--- src/rtl/execute_shift_pipe_pkg.sv ---
// Shared instruction definitions for the shift execute unit: opcode encodings,
// operand field widths and the internal shift-mode decode.
package execute_shift_pipe_pkg;

  localparam int LEN_OPECODE = 6;
  localparam int LEN_IMMF    = 1;
  localparam int LEN_IMM_EX  = 16;

  localparam logic [LEN_OPECODE-1:0] OPECODE_SHL = 6'h10;
  localparam logic [LEN_OPECODE-1:0] OPECODE_SHR = 6'h11;
  localparam logic [LEN_OPECODE-1:0] OPECODE_ASH = 6'h12;
  localparam logic [LEN_OPECODE-1:0] OPECODE_ROL = 6'h13;
  localparam logic [LEN_OPECODE-1:0] OPECODE_ROR = 6'h14;

  typedef enum logic [2:0] {
    MODE_SHL,
    MODE_SHR,
    MODE_ASH,
    MODE_ROL,
    MODE_ROR
  } shift_mode_t;

  function automatic logic opecode_legal(input logic [LEN_OPECODE-1:0] op);
    logic legal;
    case (op)
      OPECODE_SHL, OPECODE_SHR, OPECODE_ASH, OPECODE_ROL, OPECODE_ROR: legal = 1'b1;
      default: legal = 1'b0;
    endcase
    return legal;
  endfunction

  function automatic shift_mode_t opecode_mode(input logic [LEN_OPECODE-1:0] op);
    shift_mode_t mode;
    case (op)
      OPECODE_SHR: mode = MODE_SHR;
      OPECODE_ASH: mode = MODE_ASH;
      OPECODE_ROL: mode = MODE_ROL;
      OPECODE_ROR: mode = MODE_ROR;
      default:     mode = MODE_SHL;
    endcase
    return mode;
  endfunction

endpackage

--- src/rtl/execute_shift_pipe_shift_level.sv ---
// One barrel-shifter level: shifts or rotates by a fixed power-of-two STEP
// when enabled, otherwise passes the operand through.
module shift_level
  import execute_shift_pipe_pkg::*;
#(
  parameter int LEN_REG = 32,
  parameter int STEP    = 1
) (
  input  logic [LEN_REG-1:0] i_data,
  input  logic               i_en,
  input  shift_mode_t        i_mode,
  output logic [LEN_REG-1:0] o_data
);

  always_comb begin
    o_data = i_data;
    if (i_en) begin
      case (i_mode)
        MODE_SHL: o_data = i_data << STEP;
        MODE_SHR: o_data = i_data >> STEP;
        MODE_ASH: o_data = $signed(i_data) >>> STEP;
        MODE_ROL: o_data = (i_data << STEP) | (i_data >> (LEN_REG - STEP));
        MODE_ROR: o_data = (i_data >> STEP) | (i_data << (LEN_REG - STEP));
        default:  o_data = i_data;
      endcase
    end
  end

endmodule

--- src/rtl/execute_shift_pipe.sv ---
// Pipelined shift/rotate execute unit: barrel levels spread over NUM_STAGES
// register stages with valid/ready handshakes and bubble collapsing.
module execute_shift_pipe
  import execute_shift_pipe_pkg::*;
#(
  parameter int LEN_REG    = 32,
  parameter int NUM_STAGES = 2,
  parameter int LEN_TAG    = 5
) (
  input  logic                   clk,
  input  logic                   rst,
  input  logic                   in_valid,
  output logic                   in_ready,
  input  logic [LEN_OPECODE-1:0] opecode,
  input  logic [LEN_IMMF-1:0]    immf,
  input  logic [LEN_REG-1:0]     data_rd,
  input  logic [LEN_REG-1:0]     data_rs,
  input  logic [LEN_IMM_EX-1:0]  imm_ex,
  input  logic [LEN_TAG-1:0]     tag_i,
  output logic                   out_valid,
  input  logic                   out_ready,
  output logic [LEN_REG-1:0]     data_o,
  output logic [LEN_TAG-1:0]     tag_o,
  output logic                   err_o
);

  localparam int LEN_SH = $clog2(LEN_REG);

  logic [NUM_STAGES-1:0] w_valid_vec;
  logic [NUM_STAGES-1:0] w_ld;
  logic [LEN_SH-1:0]     w_in_sh;
  logic                  w_in_err;
  logic                  w_unused;

  assign w_in_err = !opecode_legal(opecode);
  assign w_in_sh  = (|immf) ? imm_ex[LEN_SH-1:0] : data_rs[LEN_SH-1:0];
  assign w_unused = ^{data_rs[LEN_REG-1:LEN_SH], imm_ex[LEN_IMM_EX-1:LEN_SH]};

  genvar gi, gj;
  generate
    for (gi = 0; gi < NUM_STAGES; gi++) begin : g_stage
      // Levels [LVL_LO, LVL_HI) belong to this stage, ascending and evenly split.
      localparam int LVL_LO = (gi * LEN_SH) / NUM_STAGES;
      localparam int LVL_HI = ((gi + 1) * LEN_SH) / NUM_STAGES;

      logic               w_vld;
      logic [LEN_REG-1:0] w_data;
      logic [LEN_SH-1:0]  w_sh;
      shift_mode_t        w_mode;
      logic [LEN_TAG-1:0] w_tag;
      logic               w_err;
      logic [LEN_REG-1:0] w_res;
      logic               w_unused_sh;

      logic               r_valid;
      logic [LEN_REG-1:0] r_data;
      logic [LEN_TAG-1:0] r_tag;
      logic               r_err;

      if (gi == 0) begin : g_head
        // Illegal opcodes travel as a zero operand, which every mode keeps at zero.
        assign w_vld  = in_valid;
        assign w_data = w_in_err ? '0 : data_rd;
        assign w_sh   = w_in_sh;
        assign w_mode = opecode_mode(opecode);
        assign w_tag  = tag_i;
        assign w_err  = w_in_err;
      end else begin : g_link
        assign w_vld  = g_stage[gi-1].r_valid;
        assign w_data = g_stage[gi-1].r_data;
        assign w_sh   = g_stage[gi-1].g_fwd.r_sh;
        assign w_mode = g_stage[gi-1].g_fwd.r_mode;
        assign w_tag  = g_stage[gi-1].r_tag;
        assign w_err  = g_stage[gi-1].r_err;
      end
      assign w_unused_sh = ^w_sh;

      for (gj = LVL_LO; gj < LVL_HI; gj++) begin : g_lvl
        logic [LEN_REG-1:0] w_in;
        logic [LEN_REG-1:0] w_out;
        if (gj == LVL_LO) begin : g_first
          assign w_in = w_data;
        end else begin : g_chain
          assign w_in = g_lvl[gj-1].w_out;
        end
        shift_level #(
          .LEN_REG (LEN_REG),
          .STEP    (1 << gj)
        ) u_level (
          .i_data (w_in),
          .i_en   (w_sh[gj]),
          .i_mode (w_mode),
          .o_data (w_out)
        );
      end
      assign w_res = g_lvl[LVL_HI-1].w_out;

      // A stage may load iff some stage at or after it is empty, or the tail drains.
      assign w_valid_vec[gi] = r_valid;
      assign w_ld[gi]        = out_ready || !(&w_valid_vec[NUM_STAGES-1:gi]);

      always_ff @(posedge clk) begin
        if (rst) begin
          r_valid <= 1'b0;
          r_data  <= '0;
          r_tag   <= '0;
          r_err   <= 1'b0;
        end else if (w_ld[gi]) begin
          r_valid <= w_vld;
          if (w_vld) begin
            r_data <= w_res;
            r_tag  <= w_tag;
            r_err  <= w_err;
          end
        end
      end

      if (gi < NUM_STAGES - 1) begin : g_fwd
        logic [LEN_SH-1:0] r_sh;
        shift_mode_t       r_mode;
        always_ff @(posedge clk) begin
          if (rst) begin
            r_sh   <= '0;
            r_mode <= MODE_SHL;
          end else if (w_ld[gi] && w_vld) begin
            r_sh   <= w_sh;
            r_mode <= w_mode;
          end
        end
      end
    end
  endgenerate

  // Equivalent to !valid[0] || advance[0]; depends only on state and out_ready.
  assign in_ready  = w_ld[0];
  assign out_valid = g_stage[NUM_STAGES-1].r_valid;
  assign data_o    = g_stage[NUM_STAGES-1].r_data;
  assign tag_o     = g_stage[NUM_STAGES-1].r_tag;
  assign err_o     = g_stage[NUM_STAGES-1].r_err;

endmodule

--- config.mk ---
export PLATFORM = ihp-sg13g2
export DESIGN_NAME = execute_shift_pipe
export DESIGN_NICKNAME = d
export VERILOG_FILES = /design/src/rtl/execute_shift_pipe_pkg.sv /design/src/rtl/execute_shift_pipe_shift_level.sv /design/src/rtl/execute_shift_pipe.sv
export SDC_FILE = /design/constraint.sdc
export NUM_CORES = 1
export LEC_CHECK = 0
export BUFFER_PORTS_ARGS = -buffer_cell sg13g2_buf_2
export CORE_MARGIN = 25
export CORE_UTILIZATION = 60
export CTS_CLUSTER_DIAMETER = 50
export DETAILED_ROUTE_END_ITERATION = 12
export PLACE_DENSITY_LB_ADDON = 0.3
export SLEW_MARGIN = 10
export SYNTH_ARGS = -nofsm -noshare
export SYNTH_HDL_FRONTEND = slang
export SYNTH_SLANG_ARGS = --single-unit
--- constraint.sdc ---
create_clock -name clk -period 1.8 [get_ports clk]
set_clock_uncertainty 0.1 [all_clocks]
set_input_delay 0.09 -clock clk [delete_from_list [all_inputs] [get_ports clk]]
set_output_delay 0.09 -clock clk [all_outputs]
set_load 0.02 [all_outputs]
# --- After elaboration in Yosys (flattened, before gate mapping) ---
# Index checks and enable logic that the tools add are counted.
classes:
  shifts: 0
  reduce_logical: 13
  eq_ne: 13
  n_bitwise: 9
  muxes: 14
  n_div: 0
  order_cmp: 0
  n_mul: 0
  add_sub_neg: 0
ops:
  columns: ["operator", "count"]
  rows:
  - ["$pmux W32 S5", 4]
  - ["$mux W32", 6]
  - ["$pmux W32 S4", 1]
  - ["$or A24 B32 Y32", 1]
  - ["$or A28 B32 Y32", 1]
  - ["$or A30 B32 Y32", 1]
  - ["$or A31 B32 Y32", 1]
  - ["$or A32 B1 Y32", 1]
  - ["$or A32 B16 Y32", 1]
  - ["$or A32 B2 Y32", 1]
  - ["$or A32 B4 Y32", 1]
  - ["$or A32 B8 Y32", 1]
  - ["$eq A6 B5 Y1 const B", 5]
  - ["$eq A3 B2 Y1 const B", 4]
  - ["$pmux W3 S4", 1]
  - ["$eq A3 B1 Y1 const B", 2]
  - ["$eq A3 B3 Y1 const B", 2]
  - ["$logic_not A3 Y1", 2]
  - ["$reduce_and A2 Y1", 3]
  - ["$mux W5", 1]
  - ["$reduce_or A5 Y1", 1]
  - ["$logic_not A1 Y1", 3]
  - ["$logic_or A1 B1 Y1", 2]
  - ["$reduce_or A2 Y1", 1]
  - ["other kinds (2)", 2]
totals:
  register_bits: 86
  rom_bits: 0
  in_bits: 96
  output_inout_bits: 40
  n_memories: 0
  ramBits: 0
  latch_bits: 0
  word_cells: 59

# --- Longest topological paths before layout ---
# Gate-level depths: netlist (run 1).
logic_depth:
  ltp_word: 10
  mapped_depth: 11
  mapped_depth_nobuf: 7

# --- Modules after synthesis ---
# A second synthesis (run 1) with hierarchy kept.
unflattened:
  hier_cells: 1240
  area_unflattened_um2: 15403.6
modules_own_cells:
  columns: ["module", "seq_area_each_um2", "instances", "area_per_inst_um2", "cells_per_inst"]
  rows:
  - ["execute_shift_pipe", 4115.1, 1, 7068.9, 417]
  - ["shift_level (g_stage[0].g_lvl[0].u_level)", 0.0, 1, 2289.4, 242]
  - ["shift_level (g_stage[1].g_lvl[3].u_level)", 0.0, 1, 1829.2, 175]
  - ["shift_level (g_stage[1].g_lvl[2].u_level)", 0.0, 1, 1687.9, 164]
  - ["shift_level (g_stage[0].g_lvl[1].u_level)", 0.0, 1, 1410.5, 139]
  - ["shift_level (g_stage[1].g_lvl[4].u_level)", 0.0, 1, 1117.6, 103]

# --- Least setup slack after synthesis (run 1) ---
# OpenSTA, ideal clock, no wires.
synth_timing:
  kind: "register -> register"
  startpoint: "register g_stage[0].g_fwd.r_mode[1]"
  endpoint: "register g_stage[1].r_data[26] (netlist: data_o[26])"
  slack_ns: 0.293
  stages_incl_launch_ff: 11
  period_less_slack_ns: 1.507
  n_path_buf: 3
  arrival_ns: 1.288
  t_required_ns: 1.581
  setup_time_ns: 0.119
  path_cell_list: "dfrbpq_1 buf_16 nor2b_2 buf_8 buf_8 a21o_1 a221oi_1 a21oi_2 a221oi_1 o21ai_1 a21o_1"
synth_via:
  elab_chain_cells: 9
  word_cells_on_any_way: 15
  classes_between: "eq/ne: 4; mux: 6; bitwise: 3; reduce/logical: 2"
synth_rtl:
  columns: ["item", "line_no", "source"]
  rows:
  - ["start, declared", "execute_shift_pipe.sv:120", "shift_mode_t r_mode;"]
  - ["start signal, assigned", "execute_shift_pipe.sv:127", "r_mode <= w_mode;"]
  - ["$eq A3 B3 Y1 (tied with other cells)", "execute_shift_pipe_shift_level.sv:18", "case (i_mode)"]
  - ["$pmux W32 S5", "execute_shift_pipe_shift_level.sv:18", null]
  - ["$mux W32", "execute_shift_pipe_shift_level.sv:17", "if (i_en) begin"]
  - ["$or A24 B32 Y32 or $or A32 B8 Y32 (tied branches)", "execute_shift_pipe_shift_level.sv:23, execute_shift_pipe_shift_level.sv:22", null]
  - ["$pmux W32 S5", "execute_shift_pipe_shift_level.sv:18", null]
  - ["$mux W32", "execute_shift_pipe_shift_level.sv:17", null]
  - ["$or A32 B16 Y32", "execute_shift_pipe_shift_level.sv:22, execute_shift_pipe_shift_level.sv:23", null]
  - ["$pmux W32 S4", "execute_shift_pipe_shift_level.sv:18", null]
  - ["$mux W32 *", "execute_shift_pipe_shift_level.sv:17", null]
  - ["end signal, assigned", "execute_shift_pipe.sv:111", "r_data <= w_res;"]
  - ["end, declared", "execute_shift_pipe.sv:56", "logic [LEN_REG-1:0] r_data;"]
# Mark *: on every way between the ends. The rest lies on a longest branch, timed or not.
# A chain may end at the register's enable or synchronous reset.

# --- Worst setup path in the final report (run 1) ---
layout_timing:
  startpoint: "register g_stage[0].g_fwd.r_mode[1]"
  endpoint: "register g_stage[1].r_data[22] (netlist: data_o[22])"
# The elaborated chain is that of the path after synthesis.

==> flow_summary_export.csv, run 1 <==
group,metric,value,unit
run_status,status,"complete, but fails checks",
run_status,violations,"fanout limit",
sta,rsz0062_at_grt,"no",
yosys,ys_types,41,
layout,syn_to_final_growth,16.5,%
yosys,syn_inst,1439,
clocking,cts_setup_buffers,0,
setup_path,cp_max_fo,8,
sta,fin_crit_sh,97.5,%
floorplan,dieArea,0.0487,mm2
route,drt-vias-per-instance,7.24,
setup_path,max_stage_delay,310,ps
setup_path,critPathTopFamily,"compound AO/OA/AOI/OAI gates",
route,firstDrtPassIters,5,
layout,nFillCells,1401,
global_routing,globalRouteOverflowTotal,0,
clocking,cts_buffers,17,
floorplan,core_area,0.0283,mm2
yosys,yosysWarnings,1,
layout,layout.nets,1822,
clocking,clock_sinks,84,
pwr,p_leak,611,nW
floorplan,tap_cells,0,
setup_path,required,1880,ps
sta,timing.hold.ws,18.3,ps
layout,layout_commonest_cell,"o21ai_1",
clocking,path_clk_slew,30,ps
place,io_buffers,97,
route,routedWlPerCell,29.9,um
route,drc,0,
setup_path,worstPathCellList,"buf_4 -> buf_2 -> buf_1 -> a221oi_1 -> a221oi_1 -> nor2b_1 -> a221oi_1 -> nor4_2 -> o21ai_1",
sta,max_freq,570,MHz
pwr,power.total,6.05,mW
sta,period_minus_slack,1750,ps
global_routing,grt_pass1_vias,11900,
route,ant_nets,0,
yosys,synth_area,0.0175,mm2
floorplan,start_util,61.8,%
sta,worst-slew-pin-transition,357,ps
place,gp_congestion,0.580,
global_routing,track_usage,14.1,%
yosys,avgSynthCellArea,12.1,um2
layout,final_area,0.0203,mm2
floorplan,fp.dieH,221,um
place,dp_hpwl,41.6,mm
setup_path,cp_slowest_cell,"a221oi_1",
yosys,synth-seq-cells,84,
setup_path,crit_type,"reg -> reg",
layout,seq_area,0.00412,mm2
route,drtIter0Drc,1407,
yosys,synth_top_area_share,23.6,%
sta,hold_viol,0,
layout,drive_above_1_share,10.4,%
place,place_ws,71.4,ps
sta,slew_headroom,85.7,%
sta,layout_setup_ws,45.7,ps
worst_hold_path,worstHoldPathType,"in -> reg",
place,placed_cell_area,0.0192,mm2
route,vias,12600,
pwr,vdd.ir_drop.worst,0.00939,V
global_routing,antenna_found_initial,0,
setup_path,worstSetupStartpointType,"flip-flop",
floorplan,chipWidth,221,um
sta,tns,0,ps
floorplan,rows,44,
yosys,synthTopCellsByArea,"dfrbpq_1, o21ai_1, a221oi_1, a21oi_1, nand2_1",
layout,final_cell_mix,"o21ai_1, buf_1, nand2_1",
clocking,clk_path_buf_depth,2,
yosys,yosysTopAreaCell,"dfrbpq_1",
global_routing,grt_pass1_wl,79.7,mm
clocking,cts_tree,"done",
setup_path,end_kind,"flip-flop",
sta,drv_fanout,1,
yosys,yosys_most_used_dff,"dfrbpq_1",
sta,drv_slew,0,
clocking,htreeDepth,4,
layout,multi_input_area,0.0113,mm2
run,drv_cap,0,
clocking,worstSkewPairLatency,300,ps
sta,setup_violations,0,
layout,n_antenna_cell,0,
clocking,clockRootBuffer,"buf_8",
setup_path,critPathArrivalTime,1830,ps
setup_path,crit_buf_inv,3,
pwr,p_per_area,297,mW/mm2
global_routing,grt_max_degree,17,
floorplan,num_io_pins,136,
route,routed_wl,52.0,mm
setup_path,critPathMostFrequentCell,"a221oi_1",
yosys,synth-seq-area-share,23.6,%
cell type report:
type / instances / share of cell area, %
clock buffer: 17 / 3.68
timing repair buffer: 365 / 15.9
tie: 84 / 3.00
inverter: 45 / 1.21
sequential: 84 / 20.2
clock inverter: 12 / 0.321
multi-input combinational: 1129 / 55.6
metrics by stage:
stage	utilization (%)	instances
final	72.0	1736
after floorplan	-	1522
after global placement	67.8	1686
after global routing	72.0	1736
after CTS	71.9	1735
after detailed placement	67.8	1686
kinds of logic after synthesis:
| logic type | after synthesis | share of synthesized area (%) |
|---|---|---|
| compound gates | 573 | 34.8 |
| buf+inv | 225 | 11.6 |
| flops | 84 | 23.6 |
| xor+xnor | 5 | 0.416 |
| other cells | 1 | 0.0416 |
| mux | 25 | 3.51 |
| simple gates | 526 | 26.1 |
worst reg2reg max path: cells and delay by family, from the launching register on:
| kind | cells | stage delay (ps) |
|---|---|---|
| AOI/OAI and AO/OA | 4 | 710 |
| DFF | 1 | 230 |
| and+or+nand+nor | 2 | 210 |
| buffers and inverters | 3 | 400 |
state kept, by name, summed over array words and instances, names as in the netlist, 3 cells and up:
signal,count
data_o,32
g_stage.g_fwd.r_mode,3
g_stage.g_fwd.r_sh,3
g_stage.r_data,32
g_stage.r_tag,5
tag_o,5
cells in the mapped netlist (6+ instances only):
library cell  count
a22oi_1          26
buf_2            48
a21o_1           83
nand3_1          41
nand3b_1         20
and3_1           14
nand2b_1         17
a221oi_1         94
nand2_1         157
buf_1           102
nor2b_1           9
buf_4            18
o21ai_1         222
and2_1           50
mux2_1           17
nor4_1           10
mux4_1            8
dfrbpq_1         84
or2_1            12
or4_1             6
nand4_1           6
buf_8             9
nor2_1          117
nor3_1           43
inv_1            44
a21oi_1         146
or3_1             6
what timing repair did:
action                                  in CTS  in global routing
gates resized for setup                      0                  2
endpoints found under the setup margin       0                  4
endpoints found under the hold margin       20                  1
hold buffers                                20                  1
where the power goes:
group / total [mW] / switching [mW] / internal [mW]
Sequential: 2.76 / 0.0869 / 2.67
Combinational: 1.29 / 0.804 / 0.484
Clock: 2.00 / 0.652 / 1.35
Total: 6.05 / 1.54 / 4.50
path summary, 6_finish.rpt:
kind,startpoint,endpoint,slack (ps),cells past startpoint
max,g_stage[0].g_fwd.r_mode[1]$_SDFFE_PP0P_,data_o[22]$_SDFFE_PP0P_,50,9
min reg2reg,data_o[15]$_SDFFE_PP0P_,data_o[15]$_SDFFE_PP0P_,180,2
min,data_rd[17],g_stage[0].r_data[15]$_SDFFE_PP0P_,20,3
max reg2reg,g_stage[0].g_fwd.r_mode[1]$_SDFFE_PP0P_,data_o[22]$_SDFFE_PP0P_,50,9
metal layers:
| layer | track usage, % | vias up | routed length, um |
|---|---|---|---|
| Metal5 | 0 | - | 376 |
| Metal4 | 2.99 | 59 | 7500 |
| Metal3 | 21.6 | 1110 | 22400 |
| Metal2 | 33.2 | 5668 | 21700 |
| Metal1 | - | 5734 | - |
Power figures use the tool's default switching activity.
==> run 2: changes to the inputs <==
Settings changed: CORE_UTILIZATION 60 to 61.
==> run 2 against run 1 <==
  * The run ends with fanout limit, setup timing unresolved
  * Routed wire length is 0.19% lower
  * Register-to-register slack worse by 70 ps
  * Maximum frequency is 3.6% lower
  * Sequential power hardly changed
  * Count of clock-buffer cells in the layout stayed put
  * Critical path depth is 2 higher
  * Largest cell class unchanged
  * Worst hold slack better by 4.4 ps
  * Final area is 0.33% higher
  * Global-route usage hardly changed
==> flow_summary_export.csv, run 2 (synthesized netlist as in run 1, its figures left out) <==
group,metric,value,unit
run_status,status,"complete, but fails checks",
run_status,violations,"fanout limit, setup timing",
global_routing,globalRouteOverflowTotal,0,
layout,drive_above_1_share,11.3,%
setup_path,worstSetupStartpointType,"flip-flop",
route,vias,12700,
layout,n_antenna_cell,0,
layout,layout_commonest_cell,"o21ai_1",
floorplan,rows,44,
sta,slew_headroom,85.4,%
setup_path,rr_worst_depth,11,
setup_path,r2r_end,"data_o[7]$_SDFFE_PP0P_",
layout,post-route-util,72.8,%
route,drc,0,
route,drtIter0Drc,1487,
worst_hold_path,worstHoldPathType,"in -> reg",
pwr,vdd.ir_drop.worst,0.00905,V
route,drt-vias-per-instance,7.28,
layout,syn_to_final_growth,16.9,%
floorplan,start_util,62.3,%
sta,hold_viol,0,
setup_path,rrSetupSlack,-20,ps
layout,stdcell_count,1745,
pwr,power.total,6.05,mW
place,gp_congestion,0.646,
clocking,clockRootBuffer,"buf_8",
place,place_ws,37.7,ps
clocking,path_clk_slew,30,ps
pwr,p_per_area,297,mW/mm2
sta,setup_violations,2,
floorplan,core_area,0.0280,mm2
layout,layout.nets,1831,
global_routing,use_metal4,2.53,%
floorplan,chipWidth,219,um
route,ant_nets,0,
clocking,worstSkewPairLatency,310,ps
pwr,p_leak,585,nW
route,routed_wl,51.9,mm
floorplan,dieArea,0.0480,mm2
global_routing,track_usage,14.1,%
global_routing,use_metal3,21.0,%
clocking,cts_buffers,17,
worst_hold_path,holdPathStages,5,
global_routing,busiest_layer,"Metal2",
global_routing,grt_max_degree,17,
sta,drv_fanout,1,
floorplan,tap_cells,0,
clocking,cts_tree,"done",
setup_path,required,1880,ps
setup_path,r2r-start,"g_stage[0].g_fwd.r_mode[1]$_SDFFE_PP0P_",
sta,fin_crit_sh,101,%
setup_path,cp_max_fo,8,
place,dp_hpwl,41.3,mm
setup_path,critPathArrivalTime,1900,ps
sta,layout_setup_ws,-19.4,ps
sta,drv_slew,0,
floorplan,fp.dieH,219,um
global_routing,grt_pass1_vias,11700,
setup_path,end_kind,"flip-flop",
clocking,clk_path_buf_depth,2,
route,firstDrtPassIters,5,
global_routing,antenna_found_initial,0,
route,routedWlPerCell,29.7,um
layout,nFillCells,1407,
run,drv_cap,0,
floorplan,num_io_pins,136,
sta,worst-slew-pin-transition,366,ps
place,io_buffers,97,
setup_path,crit_type,"reg -> reg",
clocking,clock_sinks,84,
global_routing,grt_pass1_wl,79.3,mm
sta,period_minus_slack,1820,ps
clocking,htreeDepth,4,
layout,final_cell_mix,"o21ai_1, buf_1, nand2_1",
sta,rsz0062_at_grt,"yes",
global_routing,metal2_usage,34.4,%
sta,max_freq,550,MHz
place,dpl.cell_count,1685,
worst_hold_path,hp-start,"opecode[4]",
worst_hold_path,whs_endpoint,"g_stage[0].g_fwd.r_mode[0]$_SDFFE_PP0P_",
## run 2: changes by cell type in the layout (fill, tap and decap cells not counted), sizes merged
cell / previous run / this run
buf: 361 / 369
dlygate4sd3: 21 / 22
## run 2: metrics by stage
step                      area (um2)  TNS [ps]  hold slack (ps)
after detailed placement       19100         0              166
final                          20400     -37.9             22.7
after CTS                      20300         0             3.50
after global routing           20400     -93.2             27.9
after floorplan                18100         0             93.3
after global placement         19100         0              163
## run 2: how the worst max path moves through the flow
stage / startpoint / to / slack, ps / cells past startpoint
after floorplan: g_stage[0].g_fwd.r_mode[1]$_SDFFE_PP0P_ / data_o[26]$_SDFFE_PP0P_ / 290 / 10
after global placement: g_stage[0].g_fwd.r_mode[1]$_SDFFE_PP0P_ / data_o[6]$_SDFFE_PP0P_ / 50 / 9
after detailed placement: g_stage[0].g_fwd.r_mode[1]$_SDFFE_PP0P_ / data_o[16]$_SDFFE_PP0P_ / 40 / 9
after CTS: g_stage[0].g_fwd.r_mode[2]$_SDFFE_PP0P_ / data_o[1]$_SDFFE_PP0P_ / 20 / 9
after global routing: g_stage[0].g_fwd.r_mode[1]$_SDFFE_PP0P_ / data_o[7]$_SDFFE_PP0P_ / -30 / 11
final: g_stage[0].g_fwd.r_mode[1]$_SDFFE_PP0P_ / data_o[7]$_SDFFE_PP0P_ / -20 / 11
## run 2: metal layers
metal | vias up | routed length, um
Metal1 | 5745 | -
Metal2 | 5689 | 21700
Metal3 | 1228 | 21800
Metal4 | 49 | 8020
Metal5 | - | 299
## run 2: power breakdown
group	total, mW	internal [mW]	switching [mW]
logic	1.30	0.491	0.808
registers	2.76	2.67	0.0883
clock network	2.00	1.35	0.644
total	6.05	4.51	1.54
## run 2: what timing repair did
action | in CTS | in global routing
setup endpoints to repair | 0 | 31
endpoints found under the hold margin | 20 | 0
setup buffers | 0 | 9
resized for setup | 0 | 17
hold buffers | 22 | 0
## run 2: final cells by class
cell class / instances / area (um2) / area share [%]
Multi-Input combinational cell: 1129 / 11300 / 55.5
Sequential cell: 84 / 4120 / 20.2
Timing Repair Buffer: 374 / 3300 / 16.2
Clock buffer: 17 / 749 / 3.67
Tie cell: 84 / 610 / 2.99
Inverter: 45 / 247 / 1.21
Clock inverter: 12 / 65.3 / 0.320
## run 2: worst max-delay path, stage by stage, from the launching register on
cell and delay [ps]:
dfrbpq_1 230, buf_2 150, buf_4 140, xnor2_1 140, buf_1 120, nand3_1 50, nand4_1 220, a22oi_1 210
a21oi_1 90, buf_1 100, a21oi_1 80, a21oi_1 80
==> run 3: changes to the inputs <==
Settings changed: CORE_UTILIZATION 61 to 54, SYNTH_HIERARCHICAL set to 1.
Clock period 1.8 ns to 1.49 ns, I/O delays scaled along.
==> run 3 against run 2 <==
  * Largest cell class unchanged
  * Die area down 0.24%
  * Sequential share of layout area down 0.94 points
  * Synthesized cell count down 14%
  * Total power up 11%
  * Highest routed layer unchanged
  * The flow still finishes with violations (fanout limit, setup timing)
  * Largest power group unchanged
  * Routed wire length down 15%
  * First-iteration DRC count down 31%
==> flow_summary_export.csv, run 3 <==
group,metric,value,unit
setup_path,cp_max_fo,8,
clocking,htreeDepth,4,
yosys,synth_common_cells,"nand2_1, a22oi_1, o21ai_1",
global_routing,track_usage,11.4,%
yosys,yosys_most_used_dff,"dfrbpq_1",
pwr,p_per_area,314,mW/mm2
floorplan,tap_cells,0,
run_status,violations,"fanout limit, setup timing",
yosys,synth_xor_area_share,0.377,%
floorplan,rows,44,
yosys,syn_inst,1240,
pwr,switching_share,21.1,%
yosys,avgSynthCellArea,12.4,um2
route,drc,0,
yosys,yosysTopAreaCell,"dfrbpq_1",
clocking,cts_tree,"done",
sta,worst-slew-pin-transition,260,ps
yosys,synthTopCellsByArea,"dfrbpq_1, a22oi_1, nand2_1, o21ai_1, buf_8",
worst_hold_path,worstHoldPathType,"in -> reg",
yosys,yosysWarnings,8,
floorplan,dieArea,0.0479,mm2
layout,syn_to_final_growth,39.2,%
floorplan,fp.dieH,219,um
yosys,ys_types,35,
setup_path,worstPathCellList,"buf_1 -> o21ai_1 -> nand2_2 -> a22oi_1 -> nor2b_2 -> a21o_1 -> o21ai_1 -> a22oi_1 -> nor2b_2 -> and4_1 -> buf_8 -> a221oi_1 -> inv_1 -> nand2_2 -> a21oi_2",
route,drtIter0Drc,1023,
place,io_buffers,97,
route,ant_nets,0,
pwr,vdd.ir_drop.worst,0.0119,V
sta,period_minus_slack,2080,ps
floorplan,start_util,55.0,%
pwr,combPwrFrac,16.8,%
place,dp_hpwl,33.1,mm
run,drv_cap,0,
layout,final_cell_mix,"buf_1, nand2_1, buf_2",
pwr,p_int,5.31,mW
setup_path,required,1570,ps
setup_path,end_kind,"flip-flop",
yosys,synth-seq-area-share,26.7,%
yosys,synth_comb_area_leader,"compound AO/OA/AOI/OAI gates",
sta,layout_setup_ws,-586,ps
clocking,cts_buffers,17,
route,drt-vias-per-instance,6.20,
sta,max_freq,482,MHz
sta,fin_crit_sh,139,%
yosys,synth_top_area_share,26.7,%
global_routing,grt_max_degree,17,
yosys,synth_area,0.0154,mm2
sta,slew_headroom,89.6,%
route,vias,11400,
place,placed_cell_area,0.0190,mm2
yosys,synthMuxAreaShare,2.71,%
route,firstDrtPassIters,5,
global_routing,grt_pass1_vias,10300,
global_routing,grt_pass1_wl,66.0,mm
yosys,synth_simple_gate_area_share,25.7,%
layout,layout_commonest_cell,"buf_1",
route,routedWlPerCell,23.9,um
yosys,synth-compound-area-share,29.6,%
layout,n_antenna_cell,0,
clocking,worstSkewPairLatency,300,ps
clocking,path_clk_slew,30,ps
layout,final_area,0.0214,mm2
pwr,p_seq_share,46.9,%
place,gp_congestion,0.544,
sta,drv_fanout,1,
route,routed_wl,44.1,mm
global_routing,antenna_found_initial,0,
sta,drv_slew,0,
floorplan,core_area,0.0280,mm2
clocking,clockRootBuffer,"buf_8",
pwr,power.switching,1.42,mW
clocking,clock_sinks,84,
run_status,status,"complete, but fails checks",
sta,rsz0062_at_grt,"yes",
global_routing,globalRouteOverflowTotal,0,
sta,hold_viol,0,
pwr,power.total,6.72,mW
clocking,clk_path_buf_depth,2,
layout,layout.nets,1925,
floorplan,chipWidth,219,um
yosys,synth.most_common_cell,"nand2_1",
setup_path,critPathArrivalTime,2150,ps
sta,setup_violations,57,
setup_path,worstSetupStartpointType,"flip-flop",
pwr,clkPwrFrac,36.3,%
setup_path,cp_slowest_cell,"dfrbpq_2",
yosys,synth-seq-cells,84,
setup_path,crit_type,"reg -> reg",
floorplan,num_io_pins,136,
layout,drive_above_1_share,19.6,%
setup_path,max_stage_delay,210,ps
pwr,p_leak,584,nW
==> run 3: cell types whose count changed after synthesis, sizes merged, moves of 24 or more <==
cell	delta
a22oi	+136
o21ai	-96
nor2	-93
nand2	+84
buf	-71
a221oi	-61
inv	+60
a21o	-58
a21oi	-56
nand2b	+35
nor2b	+25
nor3	-24
==> run 3: kinds of logic after synthesis <==
group	count (synthesis)
xor gates and xnor gates	4
and+or+nand+nor	476
muxes	23
AOI/OAI and AO/OA	438
other	1
buffers and inverters	214
DFF	84
==> run 3: per-layer routing <==
| metal | up-vias | wire [um] | track usage [%] |
|---|---|---|---|
| Metal5 | - | 11 | 0 |
| Metal4 | 7 | 5140 | 0.899 |
| Metal3 | 788 | 17000 | 16.2 |
| Metal2 | 5139 | 22000 | 30.4 |
| Metal1 | 5495 | - | - |
==> run 3: final timing paths <==
kind / start / end / slack [ps] / depth (start not counted)
hold / removal: opecode[0] / g_stage[0].g_fwd.r_mode[0]$_SDFFE_PP0P_ / 30 / 4
setup reg to reg: g_stage[0].g_fwd.r_mode[0]$_SDFFE_PP0P_ / data_o[28]$_SDFFE_PP0P_ / -590 / 15
setup / recovery: g_stage[0].g_fwd.r_mode[0]$_SDFFE_PP0P_ / data_o[28]$_SDFFE_PP0P_ / -590 / 15
hold reg to reg: data_o[8]$_SDFFE_PP0P_ / data_o[8]$_SDFFE_PP0P_ / 190 / 2
==> run 3: power by group through the flow <==
stage / Clock [mW] / Combinational (mW) / Sequential (mW)
final: 2.44 / 1.13 / 3.16
after global routing: 2.57 / 1.22 / 3.16
after CTS: 2.46 / 1.02 / 3.15
after detailed placement: 0 / 0.943 / 3.18
after global placement: 0 / 0.923 / 3.18
after floorplan: 0 / 0.613 / 3.18
==> run 3: critical path, delay by kind of cell (launching register included) <==
family | cells | cell delay [ps]
AOI/OAI and AO/OA | 7 | 670
buffers and inverters | 3 | 270
and+or+nand+nor | 5 | 710
DFF | 1 | 210
==> run 3: metrics by stage <==
step | hold WS [ps] | util (%) | setup TNS, ps | setup WS, ps | cells
2_1_floorplan | 77.8 | - | -14900 | -589 | 1323
3_3_place_gp | 147 | 67.7 | -20320 | -494 | 1721
3_5_place_dp | 150 | 67.7 | -23160 | -513 | 1721
4_1_cts | 26.7 | 73.7 | -13030 | -471 | 1813
5_1_grt | 53.3 | 76.5 | -23450 | -685 | 1842
6_report | 34.4 | 76.5 | -17860 | -586 | 1842
==> run 3: area by class of cell <==
cell class / count / area (um2)
repair buffers: 596 / 6070
clock inverters: 12 / 65.3
inverters: 105 / 581
fillers: 1262 / 6580
tie cells: 84 / 610
flip-flops and latches: 84 / 4120
multi-input cells: 941 / 9230
clock buffers: 20 / 771
==> run 3: what timing repair did <==
action	4_1_cts	5_1_grt
gates resized for setup	56	88
endpoints found under the setup margin	41	64
hold buffers	15	0
endpoints found under the hold margin	16	0
pin swaps	64	92
setup buffers	48	37
